==> config.mk <==
export PLATFORM = asap7
export DESIGN_NAME = match_tracker
export DESIGN_NICKNAME = d
export VERILOG_FILES = /design/src/rtl/match_tracker_pkg.sv /design/src/rtl/match_tracker_hold_timer.sv /design/src/rtl/match_tracker.sv
export SDC_FILE = /design/constraint.sdc
export NUM_CORES = 1
export LEC_CHECK = 0
export BUFFER_PORTS_ARGS = -buffer_cell BUFx2_ASAP7_75t_R
export CAP_MARGIN = 20
export CORE_UTILIZATION = 52
export CORNER = TC
export CTS_CLUSTER_DIAMETER = 50
export DETAILED_ROUTE_END_ITERATION = 12
export PLACE_DENSITY = 0.77
export SYNTH_ARGS = -nofsm -noshare
export SYNTH_HDL_FRONTEND = slang
export SYNTH_SLANG_ARGS = --single-unit
==> constraint.sdc <==
# times in ps, capacitances in fF
create_clock -name clk -period 260 [get_ports clk]
set_input_delay 52 -clock clk [delete_from_list [all_inputs] [get_ports clk]]
set_output_delay 52 -clock clk [all_outputs]
set_load 5 [all_outputs]
==> src/rtl/match_tracker_pkg.sv <==
`default_nettype none
// ============================================================================
//  Module      : match_tracker_pkg
//  Description : Shared game constants for the rope-pull game: one-hot rope
//                positions reported by the scorer and the match-tracker
//                state encoding.
//  Revision    : 1.0 - initial release
// ============================================================================
package match_tracker_pkg;

    // One-hot rope positions (bit6 = left end, bit0 = right end)
    localparam logic [6:0] SCORE_CENTRE    = 7'b0001000;
    localparam logic [6:0] SCORE_LEFT_END  = 7'b1000000;
    localparam logic [6:0] SCORE_RIGHT_END = 7'b0000001;

    // Match-tracker state encoding
    typedef enum logic [1:0] {
        PLAY      = 2'd0,
        GAME_END  = 2'd1,
        MATCH_END = 2'd2
    } state_t;

endpackage
`default_nettype wire

==> src/rtl/match_tracker_hold_timer.sv <==
`default_nettype none
// ============================================================================
//  Module      : match_tracker_hold_timer
//  Description : Hold timer for end-of-game display timing. Counts
//                0..HOLD_CYCLES-1 while run is high and wraps, flags the
//                last count with a terminal-count pulse, and derives a
//                blink signal that toggles at each quarter of the period.
//  Ports       : clk   - game clock
//                rst   - asynchronous active-low reset
//                clear - synchronous clear of count and blink (wins over run)
//                run   - advance the count this cycle
//                tc    - high while running on the final count
//                blink - quarter-period toggle output
//  Revision    : 1.0 - initial release
// ============================================================================
module match_tracker_hold_timer #(
    parameter int HOLD_CYCLES = 500,
    parameter int HOLD_W      = 9
) (
    input  logic clk,
    input  logic rst,
    input  logic clear,
    input  logic run,
    output logic tc,
    output logic blink
);

    localparam logic [HOLD_W-1:0] c_last = HOLD_W'(HOLD_CYCLES - 1);
    localparam logic [HOLD_W-1:0] c_q1   = HOLD_W'(HOLD_CYCLES / 4);
    localparam logic [HOLD_W-1:0] c_q2   = HOLD_W'(HOLD_CYCLES / 2);
    localparam logic [HOLD_W-1:0] c_q3   = HOLD_W'((3 * HOLD_CYCLES) / 4);

    logic [HOLD_W-1:0] r_count;
    logic              r_blink;
    logic              w_toggle;

    assign tc       = run & (r_count == c_last);
    assign w_toggle = run & ((r_count == '0)   || (r_count == c_q1) ||
                             (r_count == c_q2) || (r_count == c_q3));
    assign blink    = r_blink;

    always_ff @(posedge clk or negedge rst) begin
        if (!rst) begin
            r_count <= '0;
            r_blink <= 1'b0;
        end else if (clear) begin
            r_count <= '0;
            r_blink <= 1'b0;
        end else if (run) begin
            // Wrap on the last count so the blink keeps running indefinitely
            r_count <= tc ? '0 : r_count + HOLD_W'(1);
            if (w_toggle) begin
                r_blink <= ~r_blink;
            end
        end
    end

endmodule
`default_nettype wire

==> src/rtl/match_tracker.sv <==
`default_nettype none
// ============================================================================
//  Module      : match_tracker
//  Description : Watches the one-hot rope position from the scorer, counts
//                games won by each player, declares a match winner after
//                WINS_TO_MATCH games and requests a scorer re-centre with a
//                one-cycle game_reset pulse after each game.
//  Ports       : clk          - 500 Hz game clock
//                rst          - asynchronous active-low reset
//                score[6:0]   - one-hot rope position (bit6 left end)
//                new_match    - clear tallies and start a new match
//                game_reset   - one-cycle scorer re-centre request
//                left_games   - games won by left player
//                right_games  - games won by right player
//                match_over   - match winner latched
//                match_winner - 1 = left, 0 = right (valid with match_over)
//                blink        - end-of-game/match display blink
//                bad_score    - sticky: non-one-hot score seen in PLAY
//  Revision    : 1.0 - initial release
// ============================================================================
module match_tracker
    import match_tracker_pkg::*;
#(
    parameter int WINS_TO_MATCH = 3,
    parameter int HOLD_CYCLES   = 500,
    parameter int HOLD_W        = 9
) (
    input  logic       clk,
    input  logic       rst,
    input  logic [6:0] score,
    input  logic       new_match,
    output logic       game_reset,
    output logic [3:0] left_games,
    output logic [3:0] right_games,
    output logic       match_over,
    output logic       match_winner,
    output logic       blink,
    output logic       bad_score
);

    localparam logic [3:0] c_wins = 4'(WINS_TO_MATCH);

    state_t     r_state;
    state_t     w_next_state;
    logic [6:0] r_score_q;

    logic w_left_end;
    logic w_right_end;
    logic w_not_onehot;
    logic w_left_inc;
    logic w_right_inc;
    logic w_win;
    logic w_winner;
    logic w_set_bad;
    logic w_game_reset;
    logic w_timer_clear;
    logic w_timer_run;
    logic w_timer_tc;
    logic w_timer_blink;

    // Rising-edge detection: a rope parked at an end counts only once
    assign w_left_end   = score[6] & ~r_score_q[6];
    assign w_right_end  = score[0] & ~r_score_q[0];
    assign w_not_onehot = ($countones(score) != 1);

    // Timer idles at zero in PLAY so every GAME_END/MATCH_END starts fresh
    assign w_timer_clear = new_match | (r_state == PLAY);
    assign w_timer_run   = (r_state != PLAY);

    match_tracker_hold_timer #(
        .HOLD_CYCLES (HOLD_CYCLES),
        .HOLD_W      (HOLD_W)
    ) u_hold_timer (
        .clk   (clk),
        .rst   (rst),
        .clear (w_timer_clear),
        .run   (w_timer_run),
        .tc    (w_timer_tc),
        .blink (w_timer_blink)
    );

    assign blink = w_timer_blink & (r_state != PLAY);

    // ------------------------------------------------------------------
    // State register
    // ------------------------------------------------------------------
    always_ff @(posedge clk or negedge rst) begin
        if (!rst) begin
            r_state <= PLAY;
        end else begin
            r_state <= w_next_state;
        end
    end

    // ------------------------------------------------------------------
    // Next-state and control decode
    // ------------------------------------------------------------------
    always_comb begin
        w_next_state = r_state;
        w_left_inc   = 1'b0;
        w_right_inc  = 1'b0;
        w_win        = 1'b0;
        w_winner     = 1'b0;
        w_set_bad    = 1'b0;
        w_game_reset = 1'b0;

        if (new_match) begin
            // New match wins over any end event seen this cycle
            w_next_state = PLAY;
            w_game_reset = 1'b1;
        end else begin
            case (r_state)
                PLAY: begin
                    w_set_bad = w_not_onehot;
                    if (w_left_end && w_right_end) begin
                        // Both ends at once is an illegal score; no tally
                        w_set_bad = 1'b1;
                    end else if (w_left_end) begin
                        w_left_inc = 1'b1;
                        if (left_games + 4'd1 == c_wins) begin
                            w_next_state = MATCH_END;
                            w_win        = 1'b1;
                            w_winner     = 1'b1;
                        end else begin
                            w_next_state = GAME_END;
                        end
                    end else if (w_right_end) begin
                        w_right_inc = 1'b1;
                        if (right_games + 4'd1 == c_wins) begin
                            w_next_state = MATCH_END;
                            w_win        = 1'b1;
                            w_winner     = 1'b0;
                        end else begin
                            w_next_state = GAME_END;
                        end
                    end
                end
                GAME_END: begin
                    if (w_timer_tc) begin
                        w_next_state = PLAY;
                        w_game_reset = 1'b1;
                    end
                end
                MATCH_END: begin
                    w_next_state = MATCH_END;
                end
                default: begin
                    w_next_state = PLAY;
                end
            endcase
        end
    end

    // ------------------------------------------------------------------
    // Tallies, flags and registered outputs
    // ------------------------------------------------------------------
    always_ff @(posedge clk or negedge rst) begin
        if (!rst) begin
            r_score_q    <= SCORE_CENTRE;
            game_reset   <= 1'b0;
            left_games   <= 4'd0;
            right_games  <= 4'd0;
            match_over   <= 1'b0;
            match_winner <= 1'b0;
            bad_score    <= 1'b0;
        end else begin
            r_score_q  <= score;
            game_reset <= w_game_reset;
            if (new_match) begin
                left_games   <= 4'd0;
                right_games  <= 4'd0;
                match_over   <= 1'b0;
                match_winner <= 1'b0;
                bad_score    <= 1'b0;
            end else begin
                if (w_left_inc) begin
                    left_games <= left_games + 4'd1;
                end
                if (w_right_inc) begin
                    right_games <= right_games + 4'd1;
                end
                if (w_win) begin
                    match_over   <= 1'b1;
                    match_winner <= w_winner;
                end
                if (w_set_bad) begin
                    bad_score <= 1'b1;
                end
            end
        end
    end

endmodule
`default_nettype wire

==> results of run 1 <==
-- placed cells by master, fill, tap and decap left out --
master	netlist	layout
AND2x2	10	10
AND2x4	1	1
AND3x1	13	13
AND3x2	3	3
AND4x1	6	6
AND5x1	4	4
AO21x1	4	4
AO222x2	1	1
AOI211x1	2	2
AOI21x1	2	2
AOI221x1	1	1
BUFx2	4	25
BUFx3	1	15
BUFx4f	0	1
DFFASRHQNx1	26	26
INVx1	18	18
INVx5	1	1
MAJx2	1	1
NAND2x1	10	10
NAND3x1	2	2
NOR2x1	4	4
NOR3x1	1	1
OA211x2	1	1
OA21x2	1	1
OAI21x1	4	4
OR2x2	3	3
OR3x1	6	6
OR4x1	4	4
OR4x2	1	1
OR5x1	2	2
TIEHIx1	1	26
XNOR2x1	2	2
XNOR2x2	4	4
XOR2x2	5	5
-- cell type report --
| class | instances | area (um2) |
|---|---|---|
| sequential | 26 | 9.856 |
| inverter | 19 | 0.8894 |
| multi-input combinational | 98 | 10.72 |
| timing repair buffer | 38 | 3.033 |
| fill | 213 | 13.05 |
| clock buffer | 3 | 0.2187 |
| tap | 46 | 1.341 |
| tie | 26 | 1.137 |
-- state kept, by name (all words and copies together) (netlist names) --
name,count
game_reset,1
u_hold_timer.r_count,9
match_winner,1
match_over,1
u_hold_timer.blink,1
right_games,4
r_score_q,2
bad_score,1
r_state,2
left_games,4
-- critical path: stages (launching register included) --
cell         delay [ps]
DFFASRHQNx1          90
OR4x2                54
OR4x1                38
OR2x2                29
XNOR2x1              14
AND2x4               20
-- Yosys cell counts, drive strengths merged, types with 3 or more instances --
cell type	count
NOR2	4
OAI21	4
XNOR2	6
OR2	3
AND2	11
NAND2	10
AND3	16
XOR2	5
INV	19
AO21	4
OR4	5
BUF	6
AND4	6
DFFASRHQN	26
AND5	4
OR3	6
-- metrics by stage --
step	utilization [%]	cell area, um2
2_1_floorplan	-	23.12
6_report	67.57	27.19
3_3_place_gp	66.30	26.68
4_1_cts	67.64	27.22
3_5_place_dp	66.30	26.68
5_1_grt	67.57	27.19
-- power by group through the flow --
stage | Sequential (mW) | Combinational (mW) | Clock (mW)
finish | 0.0777 | 0.0466 | 0.0452
global route | 0.0779 | 0.0488 | 0.0484
CTS | 0.0777 | 0.0479 | 0.0461
detailed placement | 0.0810 | 0.0441 | 0
global placement | 0.0809 | 0.0435 | 0
floorplan | 0.0798 | 0.0343 | 0
-- logic make-up after synthesis --
| family | Yosys count | share of synthesized area, % |
|---|---|---|
| AOI/OAI and AO/OA | 16 | 9.067 |
| xor gates and xnor gates | 11 | 8.140 |
| adders and majority gates | 1 | 0.5956 |
| buffers and inverters | 25 | 6.420 |
| DFF | 26 | 44.74 |
| other | 1 | 0.1985 |
| and+or+nand+nor | 70 | 30.84 |
-- layer usage --
| metal | track usage [%] | part of all wire (%) |
|---|---|---|
| M5 | 2.250 | 3.3 |
| M7 | 0 | 0 |
| M3 | 15.33 | 50 |
| M6 | 0 | 0 |
| M2 | 16.16 | 36 |
| M4 | 2.204 | 11 |
-- timing repair --
item                                   CTS  global route
hold buffers                             1             0
pin swaps                                1             1
setup endpoints to repair                1             3
endpoints found under the hold margin    1             0
gates cloned                             0             0
resized for setup                        2             1
setup buffers                            2             1
-- worst paths after layout --
kind / startpoint / to / slack (ps) / cells after the start
worst max-delay path: u_hold_timer.r_count[0]$_DFF_PN0_ / u_hold_timer.r_count[8]$_DFF_PN0_ / 3 / 5
worst min-delay path: score[0] / r_score_q[0]$_DFF_PN0_ / 3 / 1
worst max register to register: u_hold_timer.r_count[0]$_DFF_PN0_ / u_hold_timer.r_count[8]$_DFF_PN0_ / 3 / 5
worst min register to register: bad_score$_DFFE_PN0P_ / bad_score$_DFFE_PN0P_ / 66 / 1
max in group asynchronous: rst / match_winner$_DFFE_PN0P_ / 219 / 1
min in group asynchronous: rst / u_hold_timer.r_count[6]$_DFF_PN0_ / 13 / 1
==> summary.txt, run 1 <==
Run status
  – Outcome: finished clean

CTS
  – Clk Latency, worst-skew pair: 50 ps
  – TritonCTS buffer count: 3
  – CTS root buf: BUFx2
  – Clock-pin slew on the worst setup and hold paths: 41 ps
  – Clk sinks: 26
  – CTS tree: built
  – Max clock buf depth: 2
  – H-tree depth: 1

Placement
  – DP Wirelength: 305.1 um
  – RePlAce Congestion: 0.5484
  – Pre-CTS setup slack: 6.168 ps
  – Port Buffers: 22
  – # placed instances: 250

Synthesis
  – Synthesized area: 22.03 um2
  – FF+latch count, synth: 26
  – Syn Inst Count: 150
  – Ys Warns: 1
  – Seq/Total Area, Yosys: 44.74%
  – Dominant cell type by area after synthesis: DFFASRHQNx1
  – Synth top area share: 44.74%
  – Syn Area/Cell: 0.1469 um2
  – Library cells used by synthesis: 34
  – Ys async rst share: 100.0%
  – Dominant cells by area after synthesis: DFFASRHQNx1, AND3x1, AND2x2, NAND2x1, XOR2x2
  – Top_reg_cell synth: DFFASRHQNx1

Cells and area
  – Ant diodes: 0
  – Finished Layout Cells: 256
  – P&R area growth vs syn: 23.43%
  – Layout Nets: 222
  – Fraction of layout cells with a size suffix above 1: 34.76%

Power and ir drop
  – Net Sw Power: 0.06221 mW
  – Static Leakage: 20.51 nW
  – Worst VDD drop: 2.809 mV
  – Sequential group share of total power: 45.8%
  – Switching Fraction: 36.69%
  – Combinational Power Share: 27.5%
  – Clock power share: 26.7%
  – Pwr Total: 0.1696 mW
  – Cell Pwr Density: 6236 nW/um2
  – Internal Power: 0.1073 mW

Route
  – Drt wl/cell: 1.559 um
  – DRT M2 WL: 142 um
  – Vias per std cell: 6.273
  – Final WL: 399 um
  – Detailed-route via count: 1606
  – M3 wire len: 200 um
  – Drt first pass iters: 3
  – DRC violations left: 0
  – M4 Wirelength: 43 um
  – Iteration-0 DRC Markers: 23
  – Post-DRT Antenna Nets: 0

Die
  – Die Y: 8.508 um
  – DIE AREA: 72.39 um2
  – Row cnt: 23
  – # IOs: 23
  – Starting Density: 54.75%
  – Core ar.: 40.24 um2
  – Chip Width: 8.508 um

STA
  – Hold Vio Cnt, Final: 0
  – RSZ-0062 raised after global routing: yes
  – Least-Margin Pin Slew: 115.5 ps
  – Clock skew: 4.523 ps
  – Relative slew slack: 63.90%
  – Final Cycle Share: 98.72%
  – FMAX: 3896 MHz
  – Final setup violation count: 0
  – Max Slew Vio Count: 0
  – Shortest period the worst path allows: 256.7 ps
  – Hold Worst Slack: 2.542 ps
  – Setup TNS: 0 ps
  – Setup ws final: 3.330 ps

GRT
  – First-pass GRT wire length: 668 um
  – Largest net degree at the start of global routing: 27
  – Vias in the first global route: 1492
  – GRT Total Usage: 7.367%
  – Total gr overflow: 0

Worst setup path
  – CP startpoint kind: register
  – CP endpoint kind: register
  – Worst Path Arrival: 295 ps
  – Worst-path maximum fanout: 7
  – Required @ worst endpoint: 299 ps
  – WS Path Type: reg -> reg

Hold path
  – HP Class: in -> reg

Run
  – Max-cap violations: 0
Note: power is estimated with default switching activity, not from simulation.
==> run 2: changes to the inputs <==
--- a/config.mk
+++ b/config.mk
@@ -5,10 +5,12 @@
 export SDC_FILE = /design/constraint.sdc
 export NUM_CORES = 1
 export LEC_CHECK = 0
+export ABC_CLOCK_PERIOD_IN_PS = 260
 export BUFFER_PORTS_ARGS = -buffer_cell BUFx2_ASAP7_75t_R
 export CAP_MARGIN = 20
 export CORE_UTILIZATION = 52
 export CORNER = TC
+export CTS_BUF_LIST = BUFx8_ASAP7_75t_R BUFx16f_ASAP7_75t_R
 export CTS_CLUSTER_DIAMETER = 50
 export DETAILED_ROUTE_END_ITERATION = 12
 export PLACE_DENSITY = 0.77
==> run 2 against run 1 <==
Sequential share of layout area down 0.57 points. Largest power group unchanged. Clock skew down 2.4 ps. Utilization grew 1.1 points. Cell count grew 0.39%. Critical path depth unchanged. First-iteration DRC count shrank 65%. Clock power increased by 64%. Non-clock buffer count is 1 higher. Critical path type unchanged. Global-route usage up 0.074 points. Via count is 0.62% higher.
==> summary.txt, run 2 (synthesis results as in run 1) <==
Cells and area
  – Largest register FFs: 9
  – Most frequent cells in the layout: DFFASRHQNx1, TIEHIx1, BUFx2, INVx1, BUFx3
  – Fraction of layout cells with a size suffix above 1: 35.07%
  – Largest regs: u_hold_timer.r_count x9, left_games x4, right_games x4
  – Top reg by flops: u_hold_timer.r_count
  – P&R area growth vs syn: 25.42%
  – Ant diodes: 0
  – Layout Nets: 223

Worst setup path
  – Reg2reg end: u_hold_timer.r_count[8]$_DFF_PN0_
  – CP startpoint kind: register
  – Worst r2r src: u_hold_timer.r_count[0]$_DFF_PN0_
  – Worst Path Arrival: 284 ps
  – Worst-path maximum fanout: 7
  – Worst R2R Path Depth: 5
  – R2R setup slack: 7 ps
  – WS Path Type: reg -> reg
  – CP endpoint kind: register
  – Required @ worst endpoint: 291 ps

Hold path
  – HP Class: in -> reg
  – Hold endpoint: r_score_q[6]$_DFF_PN0_
  – Startpoint of the worst hold path: score[6]
  – Hold path depth: 1

GRT
  – Total gr overflow: 0
  – Vias in the first global route: 1498
  – Most Crowded Layer GR: M2
  – GRT M3 Usage: 15.29%
  – First-pass GRT wire length: 675 um
  – GR Layer Usage M2: 16.44%
  – Largest net degree at the start of global routing: 27
  – GRT Total Usage: 7.441%
  – M4 Use GR: 2.382%

CTS
  – H-tree depth: 1
  – TritonCTS buffer count: 3
  – Clk Latency, worst-skew pair: 46 ps
  – Clk sinks: 26
  – CTS root buf: BUFx8
  – Cts hold-fix bufs: 0
  – Clock-pin slew on the worst setup and hold paths: 17 ps
  – CTS tree: built
  – Max clock buf depth: 2

STA
  – Hold Vio Cnt, Final: 0
  – Final setup violation count: 0
  – FMAX: 3948 MHz
  – Final Cycle Share: 97.42%
  – Least-Margin Pin Slew: 114.1 ps
  – Setup ws final: 6.720 ps
  – Clock skew: 2.093 ps
  – Shortest period the worst path allows: 253.3 ps
  – Setup TNS: 0 ps
  – Max Slew Vio Count: 0
  – Relative slew slack: 64.34%
  – RSZ-0062 raised after global routing: no

Power and ir drop
  – Cell Pwr Density: 7328 nW/um2
  – Static Leakage: 21.20 nW
  – Worst VDD drop: 3.663 mV

Run status
  – Outcome: finished clean

Placement
  – RePlAce Congestion: 0.5484
  – DP Wirelength: 305.1 um
  – Port Buffers: 22
  – Pre-CTS setup slack: 6.168 ps

Die
  – Row cnt: 23
  – Chip Width: 8.508 um
  – Core ar.: 40.24 um2
  – Die Y: 8.508 um
  – Starting Density: 54.75%
  – # IOs: 23
  – DIE AREA: 72.39 um2

Route
  – Iteration-0 DRC Markers: 8
  – DRC violations left: 0
  – Detailed-route via count: 1616
  – Post-DRT Antenna Nets: 0
  – Final WL: 397 um
  – Drt first pass iters: 2
  – Vias per std cell: 6.288
  – Drt wl/cell: 1.545 um

Run
  – Max-cap violations: 0
==> run 2: changes by cell type in the layout (fill, tap and decap cells not counted), sizes merged <==
cell,previous run,this run
BUF,41,42
==> run 2: layout make-up <==
type / count / area (um2)
multi-input cells: 98 / 10.72
well taps: 46 / 1.341
inverters: 19 / 0.8894
repair buffers: 39 / 3.164
clock buffers: 3 / 0.5249
fillers: 217 / 12.61
flip-flops and latches: 26 / 9.856
tie cells: 26 / 1.137
==> run 2: power by group <==
group / total, mW / internal (mW) / switching [mW]
Combinational: 0.0496 / 0.0231 / 0.0265
Clock: 0.0742 / 0.0396 / 0.0346
Sequential: 0.0787 / 0.0755 / 0.00315
==> run 2: repair_timing <==
item / in CTS / in global routing
setup buffers: 1 / 3
pin swaps: 0 / 1
endpoints found under the setup margin: 1 / 1
resized for setup: 1 / 1
==> run 2: worst max-delay path, stage by stage, from the launching register on <==
cell and delay, ps:
DFFASRHQNx1 82, OR4x2 54, OR4x1 38, OR2x2 29, XNOR2x1 14, AND2x4 20
==> run 2: worst max path at each step <==
stage,cells past startpoint,startpoint,slack [ps],end
2_1_floorplan,5,u_hold_timer.r_count[3]$_DFF_PN0_,2,u_hold_timer.r_count[8]$_DFF_PN0_
6_report,5,u_hold_timer.r_count[0]$_DFF_PN0_,7,u_hold_timer.r_count[8]$_DFF_PN0_
4_1_cts,4,r_state[0]$_DFFE_PN0P_,1,blink
3_5_place_dp,6,score[6],6,match_over$_DFFE_PN0P_
5_1_grt,5,u_hold_timer.r_count[0]$_DFF_PN0_,0.5,u_hold_timer.r_count[8]$_DFF_PN0_
3_3_place_gp,6,score[6],10,match_over$_DFFE_PN0P_
==> run 2: through the flow <==
stage	hold slack [ps]	power (mW)	instance area [um2]	utilization, %	instances
after global routing	10.81	0.2083	27.63	68.66	257
after detailed placement	61.38	0.1250	26.68	66.30	250
after global placement	60.80	0.1243	26.68	66.30	250
after CTS	10.35	0.1999	27.35	67.97	254
final	10.87	0.2025	27.63	68.66	257
after floorplan	30.84	0.1142	23.12	-	175
==> run 2: metal layers <==
layer	routed length [um]	share of wire (%)
M5	14	3.5
M2	141	36
M3	196	49
M7	0	0
M4	44	11
M6	0	0
==> run 3: changes to the inputs <==
--- a/config.mk
+++ b/config.mk
@@ -6,14 +6,14 @@
 export NUM_CORES = 1
 export LEC_CHECK = 0
 export ABC_CLOCK_PERIOD_IN_PS = 260
-export BUFFER_PORTS_ARGS = -buffer_cell BUFx2_ASAP7_75t_R
 export CAP_MARGIN = 20
-export CORE_UTILIZATION = 52
+export CORE_UTILIZATION = 54
 export CORNER = TC
 export CTS_BUF_LIST = BUFx8_ASAP7_75t_R BUFx16f_ASAP7_75t_R
 export CTS_CLUSTER_DIAMETER = 50
 export DETAILED_ROUTE_END_ITERATION = 12
-export PLACE_DENSITY = 0.77
+export DONT_BUFFER_PORTS = 1
+export PLACE_DENSITY = 0.74
 export SYNTH_ARGS = -nofsm -noshare
 export SYNTH_HDL_FRONTEND = slang
 export SYNTH_SLANG_ARGS = --single-unit
==> run 3 against run 2 <==
Utilization shrank 0.62 points. Fmax increased by 1.6%. Worst hold slack got worse by 9.9 ps. Sequential share of layout area up 1.2 points. Combinational power shrank 14%. Total power grew 3.7%. Count of clock-buffer cells in the layout is 1 higher. Cell area shrank 3.4%. Critical path depth decreased by 2. Via count shrank 6.6%. Non-clock buffer count decreased by 16.
==> summary.txt, run 3 (synthesis results as in run 1) <==
Run status
  – Outcome: finished clean

STA
  – Least-Margin Pin Slew: 111.8 ps
  – RSZ-0062 raised after global routing: no
  – Hold Vio Cnt, Final: 0
  – Relative slew slack: 65.05%
  – FMAX: 4010 MHz
  – Final setup violation count: 0
  – Clock skew: 2.461 ps
  – Shortest period the worst path allows: 249.4 ps
  – Setup TNS: 0 ps
  – Final Cycle Share: 95.91%
  – Max Slew Vio Count: 0

Cells and area
  – Top reg by flops: u_hold_timer.r_count
  – Largest regs: u_hold_timer.r_count x9, left_games x4, right_games x4
  – Layout Utilization: 68.04%
  – Fillers: 204
  – Largest register FFs: 9
  – Most frequent cells in the layout: DFFASRHQNx1, TIEHIx1, INVx1, BUFx3, AND3x1
  – P&R area growth vs syn: 21.18%
  – Fraction of layout cells with a size suffix above 1: 30.10%
  – Layout Nets: 207
  – Ant diodes: 0

CTS
  – TritonCTS buffer count: 3
  – Clock-pin slew on the worst setup and hold paths: 18 ps
  – CTS tree: built
  – Max clock buf depth: 2
  – Clk sinks: 26
  – Clk Latency, worst-skew pair: 47 ps
  – CTS root buf: BUFx8
  – H-tree depth: 1

Placement
  – DP Wirelength: 290.5 um
  – Port Buffers: 0
  – RePlAce Congestion: 0.5043

GRT
  – GRT Total Usage: 7.271%
  – Total gr overflow: 0
  – First-pass GRT wire length: 644 um
  – Largest net degree at the start of global routing: 27
  – Vias in the first global route: 1481

Run
  – Max-cap violations: 0

Route
  – Iteration-0 DRC Markers: 65
  – DRC violations left: 0
  – Post-DRT Antenna Nets: 0
  – Drt first pass iters: 2
  – Drt wl/cell: 1.583 um
  – Final WL: 383 um
  – Vias per std cell: 6.240
  – Detailed-route via count: 1510

Die
  – Die Y: 8.387 um
  – Row cnt: 23
  – Chip Width: 8.387 um
  – # IOs: 23
  – DIE AREA: 70.34 um2
  – Core ar.: 39.23 um2
  – Starting Density: 56.15%

Worst setup path
  – Worst-path maximum fanout: 10
  – WS Path Type: reg -> out
  – Worst Path Arrival: 197 ps
  – CP startpoint kind: register
  – CP endpoint kind: output port
  – Required @ worst endpoint: 208 ps

Power and ir drop
  – Worst VDD drop: 3.810 mV
  – Cell Pwr Density: 7866 nW/um2
  – Static Leakage: 20.11 nW

Hold path
  – HP Class: in -> reg
-- run 3: changes by cell type in the layout (fill, tap and decap cells not counted) --
cell / delta
BUFx2: -16
AND2x2: -1
AND2x4: +1
BUFx8: +1
-- run 3: path summary, 6_finish.rpt --
path | startpoint | end | slack [ps] | cells after the start
hold / removal | new_match | bad_score$_DFFE_PN0P_ | 1 | 1
min in group asynchronous | rst | bad_score$_DFFE_PN0P_ | 21 | 1
setup reg to reg | u_hold_timer.r_count[3]$_DFF_PN0_ | u_hold_timer.blink$_DFFE_PN0P_ | 17 | 6
hold reg to reg | bad_score$_DFFE_PN0P_ | bad_score$_DFFE_PN0P_ | 68 | 1
setup / recovery | r_state[1]$_DFFE_PN0P_ | blink | 11 | 3
max in group asynchronous | rst | u_hold_timer.r_count[0]$_DFF_PN0_ | 214 | 1
-- run 3: timing repair --
action,in CTS,in global routing
hold endpoints to repair,29,0
hold buffers,5,0
resized for setup,0,2
setup endpoints to repair,1,1
setup buffers,1,0
-- run 3: final cells by class --
type                       instances  area, um2  area share (%)
multi-input combinational         98      10.77           40.36
sequential                        26      9.856           36.92
timing repair buffer              23      1.997           7.482
tap                               46      1.341           5.025
tie                               26      1.137           4.260
inverter                          19     0.8894           3.332
clock buffer                       4     0.6998           2.622
-- run 3: power breakdown --
group,internal (mW),switching (mW)
clock network,0.0523,0.0364
logic,0.0188,0.0241
registers,0.0755,0.00293
-- run 3: metal layers --
metal	share of wire [%]	global-route usage [%]	wire length (um)
M7	0	0	0
M6	0	0	0
M5	3.1	1.638	12
M4	11	2.341	41
M3	50	15.61	191
M2	36	15.88	137
-- run 3: stage by stage --
stage,total power [mW],std cells,setup WS [ps],cell area (um2),hold WS (ps)
2_1_floorplan,0.1142,175,1.707,23.12,30.84
3_3_place_gp,0.1167,232,21.70,25.43,31.37
3_5_place_dp,0.1173,232,18.59,25.43,31.48
4_1_cts,0.2098,242,1.717,26.58,0.9114
5_1_grt,0.2172,242,3.915,26.70,0.6337
6_report,0.2100,242,10.64,26.70,0.9913
-- run 3: worst max-delay path, stage by stage (launching register included) --
cell and delay, ps:
DFFASRHQNx1 73, NAND2x1 25, BUFx6f 25, AND2x4 25
